<file path="src/rtl/weight_sched_if.sv">
// weight_sched_if: start/FC handshake, ROM read port and weight outputs of weight_sched.
interface weight_sched_if #(
  parameter int FC_UNITS = 10,
  parameter int AW       = 8
);
  logic                start;
  logic                fc_ivalid;
  logic [FC_UNITS-1:0] rom_data;
  logic                rom_rd;
  logic [AW-1:0]       rom_addr;
  logic                weight_conv;
  logic                weight_en_0;
  logic                weight_en_1;
  logic [FC_UNITS-1:0] weight_fc;
  logic                fc_ready;
  logic                busy;
  logic                done;
  logic                underflow;
  modport master (
    output start, fc_ivalid, rom_data,
    input  rom_rd, rom_addr, weight_conv, weight_en_0, weight_en_1, weight_fc,
           fc_ready, busy, done, underflow
  );
  modport slave (
    input  start, fc_ivalid, rom_data,
    output rom_rd, rom_addr, weight_conv, weight_en_0, weight_en_1, weight_fc,
           fc_ready, busy, done, underflow
  );
endinterface

</file>
<file path="src/rtl/weight_sched.sv">
// weight_sched: streams conv0/conv1 kernels serially, then feeds FC words through a 2-entry prefetch FIFO.
module weight_sched #(
  parameter int CONV_WEIGHTS = 9,
  parameter int FC_INPUTS    = 144,
  parameter int FC_UNITS     = 10,
  parameter int AW           = 8
) (
  input logic           clk,
  input logic           rstn,
  weight_sched_if.slave bus
);
  localparam int FC_BASE = 2 * CONV_WEIGHTS;
  localparam int FC_END  = FC_BASE + FC_INPUTS;
  localparam int PW      = $clog2(FC_INPUTS + 1);
  typedef logic [AW:0] addr_t;
  typedef enum logic [1:0] {IDLE, LOAD_C0, LOAD_C1, FC} state_t;
  state_t              state_q;
  addr_t               nxt_q;
  logic [AW-1:0]       last_q;
  logic [FC_UNITS-1:0] e0_q, e1_q;
  logic [1:0]          cnt_q;
  logic [PW-1:0]       pop_n_q;
  logic                infl_q, en0_q, en1_q, done_q, ready_q, uflow_q;
  logic                in_fc, pop, push, rd, last_pop, ready_d;
  logic [1:0]          cnt_p, cnt_d;
  logic [PW-1:0]       pop_n_d;
  assign in_fc    = state_q == FC;
  assign pop      = in_fc && bus.fc_ivalid && cnt_q != 2'd0;
  assign push     = infl_q;
  // a read is only issued if its word is guaranteed a FIFO slot when it lands
  assign rd       = state_q == LOAD_C0 || state_q == LOAD_C1 ||
                    (in_fc && nxt_q < addr_t'(FC_END) &&
                     {1'b0, cnt_q} + {2'b0, infl_q} - {2'b0, pop} < 3'd2);
  assign cnt_p    = cnt_q - {1'b0, pop};
  assign cnt_d    = cnt_p + {1'b0, push};
  assign pop_n_d  = pop_n_q + PW'(pop);
  assign last_pop = pop && pop_n_d == PW'(FC_INPUTS);
  assign ready_d  = ready_q || cnt_d == 2'd2 || PW'(cnt_d) == PW'(FC_INPUTS) - pop_n_d;
  assign bus.rom_rd      = rd;
  assign bus.rom_addr    = rd ? nxt_q[AW-1:0] : last_q;
  assign bus.weight_en_0 = en0_q;
  assign bus.weight_en_1 = en1_q;
  assign bus.weight_conv = (en0_q | en1_q) & bus.rom_data[0];
  assign bus.weight_fc   = cnt_q != 2'd0 ? e0_q : '0;
  assign bus.fc_ready    = ready_q;
  assign bus.busy        = state_q != IDLE;
  assign bus.done        = done_q;
  assign bus.underflow   = uflow_q;
  always_ff @(posedge clk or negedge rstn)
    if (!rstn) begin
      state_q <= IDLE;
      nxt_q   <= '0;
      last_q  <= '0;
      e0_q    <= '0;
      e1_q    <= '0;
      cnt_q   <= '0;
      pop_n_q <= '0;
      infl_q  <= 1'b0;
      en0_q   <= 1'b0;
      en1_q   <= 1'b0;
      done_q  <= 1'b0;
      ready_q <= 1'b0;
      uflow_q <= 1'b0;
    end else begin
      en0_q   <= state_q == LOAD_C0;
      en1_q   <= state_q == LOAD_C1;
      infl_q  <= rd && in_fc;
      done_q  <= 1'b0;
      e0_q    <= push && cnt_p == 2'd0 ? bus.rom_data : pop ? e1_q : e0_q;
      e1_q    <= push && cnt_p == 2'd1 ? bus.rom_data : e1_q;
      cnt_q   <= cnt_d;
      pop_n_q <= pop_n_d;
      if (rd) begin
        last_q <= nxt_q[AW-1:0];
        nxt_q  <= nxt_q + addr_t'(1);
      end
      if (in_fc && bus.fc_ivalid && cnt_q == 2'd0) uflow_q <= 1'b1;
      case (state_q)
        IDLE: if (bus.start) begin
          state_q <= LOAD_C0;
          nxt_q   <= '0;
          pop_n_q <= '0;
          uflow_q <= 1'b0;
        end
        LOAD_C0: if (nxt_q == addr_t'(CONV_WEIGHTS - 1)) state_q <= LOAD_C1;
        LOAD_C1: if (nxt_q == addr_t'(FC_BASE - 1)) state_q <= FC;
        default: begin
          ready_q <= ready_d && !last_pop;
          if (last_pop) begin
            state_q <= IDLE;
            done_q  <= 1'b1;
          end
        end
      endcase
    end
endmodule

</file>
<file path="src/flat_wrapper.sv">
// flat-port wrapper written by rule: the top's interface ports become plain ports
module weight_sched_flat 
#(
  parameter int CONV_WEIGHTS = 9,
  parameter int FC_INPUTS    = 144,
  parameter int FC_UNITS     = 10,
  parameter int AW           = 8
)
  (clk, rstn, bus_start, bus_fc_ivalid, bus_rom_data, bus_rom_rd, bus_rom_addr, bus_weight_conv, bus_weight_en_0, bus_weight_en_1, bus_weight_fc, bus_fc_ready, bus_busy, bus_done, bus_underflow);
  weight_sched_if #(.FC_UNITS(FC_UNITS), .AW(AW)) bus_i ();
  input logic clk;
  input logic rstn;
  input wire logic [$bits(bus_i.start)-1:0] bus_start;
  input wire logic [$bits(bus_i.fc_ivalid)-1:0] bus_fc_ivalid;
  input wire logic [$bits(bus_i.rom_data)-1:0] bus_rom_data;
  output wire logic [$bits(bus_i.rom_rd)-1:0] bus_rom_rd;
  output wire logic [$bits(bus_i.rom_addr)-1:0] bus_rom_addr;
  output wire logic [$bits(bus_i.weight_conv)-1:0] bus_weight_conv;
  output wire logic [$bits(bus_i.weight_en_0)-1:0] bus_weight_en_0;
  output wire logic [$bits(bus_i.weight_en_1)-1:0] bus_weight_en_1;
  output wire logic [$bits(bus_i.weight_fc)-1:0] bus_weight_fc;
  output wire logic [$bits(bus_i.fc_ready)-1:0] bus_fc_ready;
  output wire logic [$bits(bus_i.busy)-1:0] bus_busy;
  output wire logic [$bits(bus_i.done)-1:0] bus_done;
  output wire logic [$bits(bus_i.underflow)-1:0] bus_underflow;
  assign bus_i.start = bus_start;
  assign bus_i.fc_ivalid = bus_fc_ivalid;
  assign bus_i.rom_data = bus_rom_data;
  assign bus_rom_rd = bus_i.rom_rd;
  assign bus_rom_addr = bus_i.rom_addr;
  assign bus_weight_conv = bus_i.weight_conv;
  assign bus_weight_en_0 = bus_i.weight_en_0;
  assign bus_weight_en_1 = bus_i.weight_en_1;
  assign bus_weight_fc = bus_i.weight_fc;
  assign bus_fc_ready = bus_i.fc_ready;
  assign bus_busy = bus_i.busy;
  assign bus_done = bus_i.done;
  assign bus_underflow = bus_i.underflow;
  weight_sched #(.CONV_WEIGHTS(CONV_WEIGHTS), .FC_INPUTS(FC_INPUTS), .FC_UNITS(FC_UNITS), .AW(AW)) u_core (.clk(clk), .rstn(rstn), .bus(bus_i));
endmodule
</file>
<file path="config.mk">
export PLATFORM = asap7
export DESIGN_NAME = weight_sched_flat
export DESIGN_NICKNAME = d
export VERILOG_FILES = /design/src/rtl/weight_sched_if.sv /design/src/rtl/weight_sched.sv /design/src/flat_wrapper.sv
export SDC_FILE = /design/constraint.sdc
export NUM_CORES = 1
export LEC_CHECK = 0
export BUFFER_PORTS_ARGS = -buffer_cell BUFx2_ASAP7_75t_R
export CAP_MARGIN = 5
export CORE_MARGIN = 1
export CORE_UTILIZATION = 57
export CORNER = BC
export DETAILED_ROUTE_END_ITERATION = 10
export GPL_TIMING_DRIVEN = 0
export PLACE_DENSITY = 0.88
export SLEW_MARGIN = 20
export SYNTH_ARGS = -nofsm -noshare
export SYNTH_HDL_FRONTEND = slang
export SYNTH_SLANG_ARGS = --single-unit
</file>
<file path="constraint.sdc">
# times in ps, capacitances in fF
create_clock -name clk -period 549 [get_ports clk]
set_clock_uncertainty 15 [all_clocks]
set_input_delay 137.25 -clock clk [delete_from_list [all_inputs] [get_ports clk]]
set_output_delay 137.25 -clock clk [all_outputs]
set_load 0.5 [all_outputs]
</file>
==> results.cfg, run 1 <==
[cells_and_area]
drive_gt1_share_pct = 33.2
area_delta_synth_final_pct = 17.2
utilization_pct = 69.1
diodes = 0
stdcell_area_um2 = 52.6
layout_common_cells = DFFASRHQNx1 (55), TIEHIx1 (55), BUFx2 (54), INVx1 (34)
nets = 420

[global_routing]
grt_pass1_wl_um = 1310
grt_pass1_vias = 2816
grt_max_degree = 56
grt_usage_pct = 8.22
grt_overflow_total = 0

[pwr]
p_switching_uw = 368
p_leak_nw = 25.9
power_uw = 939
worst_ir_drop_vdd_mv = 3.57
p_comb_share_pct = 57.7
seq_power_share_pct = 34.8
sw_frac_of_total_pct = 39.2
clockPowerShare_pct = 7.5
p_int_uw = 571
power_density_mw_per_mm2 = 17900

[timing]
timing.final.crit_share_pct = 86.9
relSlewSlack_pct = 44.1
setup_tns_ps = 0
rsz0062_at_grt = false
final-setup-viol-count = 0
whs_ps = 31.9
post-route-min-period_ps = 477
fmax_ghz = 2.10
tightest_slew_ps = 179
final_max_slew_viol_count = 0
hold_violations = 0

[route]
wl_m2_um = 277
avgViaCountPerCell = 6.51
ant_nets = 0
drtIter0Drc = 71
vias = 3065
firstDrtPassIters = 3
wl_per_cell_um = 1.63
remaining_drc_errors = 0
m3WireLength_um = 387
wl_um = 769
m4_length_um = 79

[clock_network]
clk_latency_ps = 46
cts_made_buffers = 5
cts_buffer_depth = 2
postCtsHoldBufs = 0
cts_root_buf = BUFx2
clkTransAtPathRegs_ps = 41
cts_tree = done
cts_resized = 0
post-cts-setup-buffer-count = 0
cts_num_sinks = 55
htreeDepth = 2

[synth]
mappedNetlistArea_um2 = 44.8
avgSynthCellArea_um2 = 0.147
netlist_instances = 306
yosys.cell_types.count = 34
ys_seq_area_share_pct = 46.5
synth-seq-cells = 55
yosys_warnings = 1
synth_top_cells_by_area = DFFASRHQNx1 (46%), OA21x2 (5.9%), AND2x2 (5.1%), NAND2x1 (4.9%), AOI211x1 (3.9%)
synth_top_area_share_pct = 46.5
yosys.area.top_type = DFFASRHQNx1
async_flop_share_pct = 100
ys.flop_type = DFFASRHQNx1

[worst_hold_path]
hp-class = reg -> reg

[run_status]
status = finished clean

[run]
maxCapViolCount = 0

[floorplan]
coreArea_um2 = 76.0
rows = 32
die-height_um = 10.9
initial_utilization_pct = 59.0
dieArea_um2 = 118
io_pins = 40
die_w_um = 10.9

[place]
place_area_um2 = 51.9
gp_congestion = 0.537
hpwl_um = 578
portBuffers = 39

[setup_path]
critPathLaunchType = primary input
critical_path_class = in -> out
arrival_ps = 325
cp_data_required_time_ps = 397
cp-end-kind = output port
crit_path_max_fanout = 10
[flip-flops by register name, summed over array words and instances, names as in the netlist]
name and cells:
u_core.pop_n_q 8, u_core.bus.fc_ready 1, u_core.infl_q 1, u_core.bus.underflow 1
u_core.e0_q 10, u_core.last_q 8, u_core.e1_q 10, u_core.bus.weight_en_0 1
u_core.state_q 2, u_core.cnt_q 2, u_core.bus.done 1, u_core.nxt_q 9
u_core.bus.weight_en_1 1
[layer usage]
layer,up-vias,global-route usage [%],part of all wire (%)
M4,26,2.34,10
M1,1161,-,-
M7,-,0,0
M3,227,16.9,50
M2,1651,18.5,36
M6,0,0,0
M5,0,2.40,3.1
[cell families (layout without fill, tap and decap cells)]
family / count (synthesis) / count (layout) / synth area share [%]
other: 1 / 55 / 0.0975
AOI/OAI and AO/OA: 75 / 75 / 19.2
DFF: 55 / 55 / 46.5
and+or+nand+nor: 113 / 113 / 23.4
xor gates and xnor gates: 12 / 12 / 4.36
buffers and inverters: 50 / 97 / 6.44
[critical path: stages]
cell and delay (ps):
BUFx2 15, INVx1 11, OR4x1 27, AO21x1 20
AO32x1 23, BUFx3 18, BUFx3 24, NAND2x1 16
OA21x2 19, BUFx2 13
[final timing paths]
kind / start / endpoint / slack, ps / cells after the start
setup / recovery: bus_fc_ivalid / bus_rom_addr[0] / 72 / 10
hold / removal: u_core.state_q[1] / u_core.bus.weight_en_1 / 32 / 2
setup reg to reg: u_core.cnt_q[0] / u_core.last_q[0] / 273 / 8
hold reg to reg: u_core.state_q[1] / u_core.bus.weight_en_1 / 32 / 2
max in group asynchronous: rstn / u_core.e0_q[9] / 373 / 1
min in group asynchronous: rstn / u_core.last_q[0] / 106 / 1
[Yosys cell counts (8+ instances only)]
| cell | instances |
|---|---|
| AND2x2 | 26 |
| AND3x1 | 13 |
| AND4x1 | 8 |
| AO21x1 | 19 |
| AOI211x1 | 10 |
| BUFx2 | 10 |
| DFFASRHQNx1 | 55 |
| INVx1 | 34 |
| NAND2x1 | 25 |
| NOR2x1 | 19 |
| OA21x2 | 26 |
[power by group through the flow]
| stage | logic, mW | clock network, mW | registers (mW) |
|---|---|---|---|
| after global placement | 0.535 | 0 | 0.330 |
| after global routing | 0.567 | 0.0743 | 0.332 |
| after CTS | 0.543 | 0.0710 | 0.327 |
| final | 0.542 | 0.0706 | 0.327 |
| after floorplan | 0.445 | 0 | 0.324 |
| after detailed placement | 0.542 | 0 | 0.332 |
[final cells by class]
cell class	instances	area (um^2)
fillers	392	23.5
multi-input cells	200	21.1
flip-flops and latches	55	20.8
repair buffers	39	2.84
tie cells	55	2.41
well taps	64	1.87
inverters	34	1.49
plain buffers	16	1.40
clock buffers	5	0.365
clock inverters	3	0.292
[stage by stage]
step / setup WS [ps] / instances
after floorplan: 116 / 360
after global placement: 74.2 / 463
after detailed placement: 73.6 / 463
after CTS: 73.1 / 471
after global routing: 64.8 / 471
final: 71.8 / 471
(Power assumes the default switching activity.)
==> run 2: changes to the inputs <==
==> constraint.sdc (replaced) <==
# times in ps, capacitances in fF
create_clock -name clk -period 520 [get_ports clk]
set_clock_uncertainty 15 [all_clocks]
set_input_delay 26 -clock clk [delete_from_list [all_inputs] [get_ports clk]]
set_output_delay 26 -clock clk [all_outputs]
set_load 0.5 [all_outputs]
==> run 2 against run 1 <==
  * Hold slack got worse by 31 ps
  * Combinational power grew 11%
  * Largest power group unchanged
  * Sequential power up 6%
  * Highest routed layer unchanged
  * Utilization up 3.4 points
  * Register-to-register slack worse by 29 ps
  * Power rose by 8.7%
  * Via count is 4.0% higher
  * Critical path depth decreased by 1
  * Cell area is 4.9% higher
==> results.cfg, run 2 (same netlist as run 1, synthesis figures left out) <==
[setup_path]
critPathLaunchType = flip-flop
critPathMaxStageDelay_ps = 63
critical_path_class = reg -> out
cp_data_required_time_ps = 479
crit_path_max_fanout = 10
worst-path-buf-inv = 4
crit_family = buffers and inverters
crit_path_cell_trace = INVx1 > OR4x1 > AO21x1 > AO32x1 > BUFx3 > BUFx3 > NAND2x1 > OA21x2 > BUFx2
cp_common_cell = BUFx3
cp-end-kind = output port
arrival_ps = 305
cp_slowest_cell = DFFASRHQNx1

[floorplan]
die-height_um = 10.9
io_pins = 40
initial_utilization_pct = 59.0
coreArea_um2 = 76.0
die_w_um = 10.9
rows = 32
dieArea_um2 = 118

[route]
remaining_drc_errors = 0
drtIter0Drc = 78
vias = 3189
m4_length_um = 85
wl_m2_um = 284
avgViaCountPerCell = 6.30
m3WireLength_um = 404
wl_per_cell_um = 1.58
wl_um = 799
ant_nets = 0
firstDrtPassIters = 4

[timing]
whs_ps = 0.511
setup_ws_ps = 174
final_max_slew_viol_count = 0
hold_violations = 0
final-setup-viol-count = 0
post-route-min-period_ps = 346
tightest_slew_ps = 186
rsz0062_at_grt = false
timing.final.crit_share_pct = 66.6
relSlewSlack_pct = 41.8
fmax_ghz = 2.89
setup_tns_ps = 0

[pwr]
p_leak_nw = 27.5
power_density_mw_per_mm2 = 18500
worst_ir_drop_vdd_mv = 3.78

[place]
place_inst = 463
portBuffers = 39
gp_congestion = 0.537
dpl_worst_slack_ps = 230
hpwl_um = 578

[global_routing]
use_m3_pct = 17.8
grt_overflow_total = 0
busiest_layer = M2
use_m2_pct = 19.3
grt_pass1_wl_um = 1370
grt_max_degree = 56
m4_usage_pct = 2.27
grt_usage_pct = 8.59
grt_pass1_vias = 2985

[cells_and_area]
fillers = 379
diodes = 0
final_common_cell = BUFx2
nets = 455
finalNonFillerCells = 506
layout_common_cells = BUFx2 (89), DFFASRHQNx1 (55), TIEHIx1 (55), INVx1 (34)
area_delta_synth_final_pct = 22.9
drive_gt1_share_pct = 38.5
utilization_pct = 72.5
largestRegisters = u_core.e0_q: 10 flops, u_core.e1_q: 10 flops, u_core.nxt_q: 9 flops

[run_status]
status = finished clean

[clock_network]
cts_num_sinks = 55
cts_tree = done
clk_latency_ps = 46
clkTransAtPathRegs_ps = 38
htreeDepth = 2
post-cts-setup-buffer-count = 0
cts_made_buffers = 5
postCtsHoldBufs = 31
cts_root_buf = BUFx2
cts_buffer_depth = 2
cts_resized = 0

[run]
maxCapViolCount = 0

[worst_hold_path]
hp-class = in -> async
[run 2: changes by cell type in the layout (fill, tap and decap cells not counted)]
cell,previous run,this run
BUFx2,54,89
[run 2: through the flow]
stage          cell area [um^2]  power, mW
2_1_floorplan              47.2      0.812
3_3_place_gp               51.9      0.914
3_5_place_dp               51.9      0.922
4_1_cts                    54.8       1.02
5_1_grt                    55.1       1.06
6_report                   55.1       1.02
[run 2: area by class of cell]
type / count / area, um^2 / area share (%)
Multi-Input combinational cell: 200 / 21.1 / 38.2
Tie cell: 55 / 2.41 / 4.36
Tap cell: 64 / 1.87 / 3.39
Inverter: 34 / 1.49 / 2.70
Timing Repair Buffer: 74 / 5.39 / 9.79
Sequential cell: 55 / 20.8 / 37.8
Clock inverter: 3 / 0.292 / 0.529
Buffer: 16 / 1.40 / 2.54
Clock buffer: 5 / 0.365 / 0.661
[run 2: worst paths after layout]
kind | start | endpoint | slack, ps | cells past startpoint
min in group clk | bus_rom_data[2] | u_core.e1_q[2] | 0.8 | 4
worst max-delay path | u_core.cnt_q[0] | bus_rom_addr[0] | 174 | 9
worst min register to register | u_core.state_q[1] | u_core.bus.weight_en_1 | 32 | 2
worst max register to register | u_core.cnt_q[0] | u_core.last_q[0] | 244 | 8
worst min-delay path | rstn | u_core.last_q[1] | 0.5 | 2
max in group asynchronous | rstn | u_core.e0_q[9] | 443 | 2
[run 2: layer usage]
| layer | vias up | part of all wire (%) |
|---|---|---|
| M3 | 219 | 51 |
| M2 | 1711 | 36 |
| M1 | 1231 | - |
| M6 | 0 | 0 |
| M4 | 28 | 11 |
| M5 | 0 | 3.1 |
| M7 | - | 0 |
[run 2: worst register-to-register path, stage delays in order, from the launching register on]
cell         delay (ps)
DFFASRHQNx1          63
INVx1                29
OR4x1                34
AO21x1               20
AO32x1               23
BUFx3                18
BUFx3                26
NAND2x1              17
OA21x2               20
[run 2: power breakdown]
group	leakage [nW]	internal, mW	total [mW]	switching (mW)
registers	6.52	0.275	0.345	0.0701
logic	20.5	0.330	0.601	0.271
clock network	0.446	0.0186	0.0746	0.0560
==> run 3: changes to the inputs <==
Settings changed: CORE_UTILIZATION 57 to 53, PLACE_DENSITY 0.88 to 0.86.
Clock period 520 ps to 282 ps, I/O delays scaled along.
==> run 3 against run 2 <==
  * The run now ends with hold timing, setup timing unresolved
  * Sequential power rose by 83%
  * Non-clock buffer count rose by 35
  * Cell area rose by 6.8%
  * Critical path depth did not move
  * Cell count rose by 7.3%
  * Critical path type unchanged
  * Critical endpoint unchanged
  * Largest cell class unchanged
==> results.cfg, run 3 (same netlist as run 1, synthesis figures left out) <==
[floorplan]
die_w_um = 11.2
coreArea_um2 = 81.3
die-height_um = 11.2
dieArea_um2 = 125
io_pins = 40
initial_utilization_pct = 55.2
rows = 33

[setup_path]
critPathMaxStageDelay_ps = 62
cp_common_cell = OA21x2
critPathLaunchType = flip-flop
cp-endpoint = bus_rom_addr[0]
crit_path_max_fanout = 6
cp-startpoint = u_core.nxt_q[4]
r2r_slack_ps = 6
r2r_cells = 9
cp-end-kind = output port
cp_slowest_cell = DFFASRHQNx1
arrival_ps = 268
r2r-end = u_core.bus.fc_ready
critical_path_class = reg -> out
cp_data_required_time_ps = 253
timing.rr.start = u_core.state_q[1]
crit_path_cell_trace = AND4x1 > OA21x2 > OA211x2 > AO32x1 > BUFx6f > BUFx12f > NAND2x2 > OA21x2 > BUFx3

[route]
firstDrtPassIters = 3
avgViaCountPerCell = 6.37
drtIter0Drc = 119
m4_length_um = 92
vias = 3458
wl_um = 912
m3WireLength_um = 489
ant_nets = 0
remaining_drc_errors = 0
wl_m2_um = 314
top_layer = M5
wl_per_cell_um = 1.68

[place]
portBuffers = 39
gp_congestion = 0.532
hpwl_um = 592
place_inst = 465

[cells_and_area]
nets = 490
diodes = 0
final_common_cell = BUFx2
finalNonFillerCells = 543
layout_common_cells = BUFx2 (97), DFFASRHQNx1 (55), TIEHIx1 (55), INVx1 (34)
largestRegisters = u_core.e0_q: 10 flops, u_core.e1_q: 10 flops, u_core.nxt_q: 9 flops
area_delta_synth_final_pct = 31.3
drive_gt1_share_pct = 43.8

[timing]
final_max_slew_viol_count = 0
fmax_ghz = 3.37
tightest_slew_ps = 165
hold_violations = 1
setup_ws_ps = -14.9
relSlewSlack_pct = 48.4
whs_ps = -0.439
rsz0062_at_grt = true
timing.final.crit_share_pct = 105
post-route-min-period_ps = 297
final-setup-viol-count = 8

[run_status]
violations = hold timing, setup timing
status = finished, violations left

[clock_network]
cts_made_buffers = 5
cts_root_buf = BUFx2
htreeDepth = 2
cts_tree = done
cts_num_sinks = 55
clkTransAtPathRegs_ps = 41
clk_latency_ps = 46
cts_buffer_depth = 2

[global_routing]
grt_max_degree = 51
grt_pass1_vias = 3110
grt_overflow_total = 0
grt_usage_pct = 8.79
grt_pass1_wl_um = 1440

[worst_hold_path]
hp-class = in -> async

[pwr]
worst_ir_drop_vdd_mv = 9.18
power_mw = 2.15
p_leak_nw = 30.7
power_density_mw_per_mm2 = 36500

[run]
maxCapViolCount = 0
## run 3: changes by cell type in the layout (fill, tap and decap cells not counted)
cell     change
BUFx3       +23
BUFx2        +8
NAND2x1      -4
NAND2x2      +4
BUFx12f      +2
BUFx6f       +2
AND2x2       -1
AND2x4       +1
## run 3: stage by stage
stage	cell area [um^2]	worst slack, ps	setup TNS, ps	utilization [%]
floorplan	47.2	29.0	0	-
global placement	52.0	5.59	0	63.9
detailed placement	52.0	4.72	0	63.9
global route	58.9	-21.4	-152	72.4
CTS	58.0	-12.5	-90.8	71.3
finish	58.9	-14.9	-96.1	72.4
## run 3: layout make-up
type | count | area (um^2)
clock inverters | 3 | 0.292
clock buffers | 5 | 0.365
fillers | 342 | 22.4
flip-flops and latches | 55 | 20.8
multi-input cells | 200 | 21.4
tie cells | 55 | 2.41
well taps | 66 | 1.92
inverters | 34 | 1.49
repair buffers | 109 | 8.40
plain buffers | 16 | 1.81
## run 3: critical path, delay by kind of cell, from the launching register on
kind                   cells  cell delay, ps
and+or+nand+nor            2              30
AOI/OAI and AO/OA          4              82
buffers and inverters      3              44
DFF                        1              62
## run 3: how the worst min path moves through the flow
| stage | cells past startpoint | startpoint | endpoint | slack, ps |
|---|---|---|---|---|
| floorplan | 0 | rstn | u_core.bus.done | -18 |
| global placement | 2 | bus_rom_data[5] | u_core.e0_q[5] | 15 |
| detailed placement | 2 | bus_rom_data[9] | u_core.e0_q[9] | 16 |
| CTS | 4 | bus_fc_ivalid | u_core.bus.underflow | 0.7 |
| global route | 5 | bus_rom_data[7] | u_core.e1_q[7] | 0.8 |
| finish | 3 | rstn | u_core.last_q[4] | -0.4 |
## run 3: per-layer routing
metal / vias to the layer above / global-route usage (%)
M6: 0 / 0
M7: - / 0
M4: 24 / 1.95
M3: 237 / 19.1
M1: 1301 / -
M2: 1896 / 19.5
M5: 0 / 2.06
## run 3: power by group
group | internal [mW] | switching [mW]
sequential | 0.508 | 0.123
clock | 0.0344 | 0.103
combinational | 0.797 | 0.582
total | 1.34 | 0.809
## run 3: repair_timing
action,in CTS,in global routing
setup buffers,15,7
gates resized for setup,16,3
endpoints found under the setup margin,9,8
hold buffers,45,2
pin swaps,3,1
cloned,1,0
hold endpoints to repair,79,2
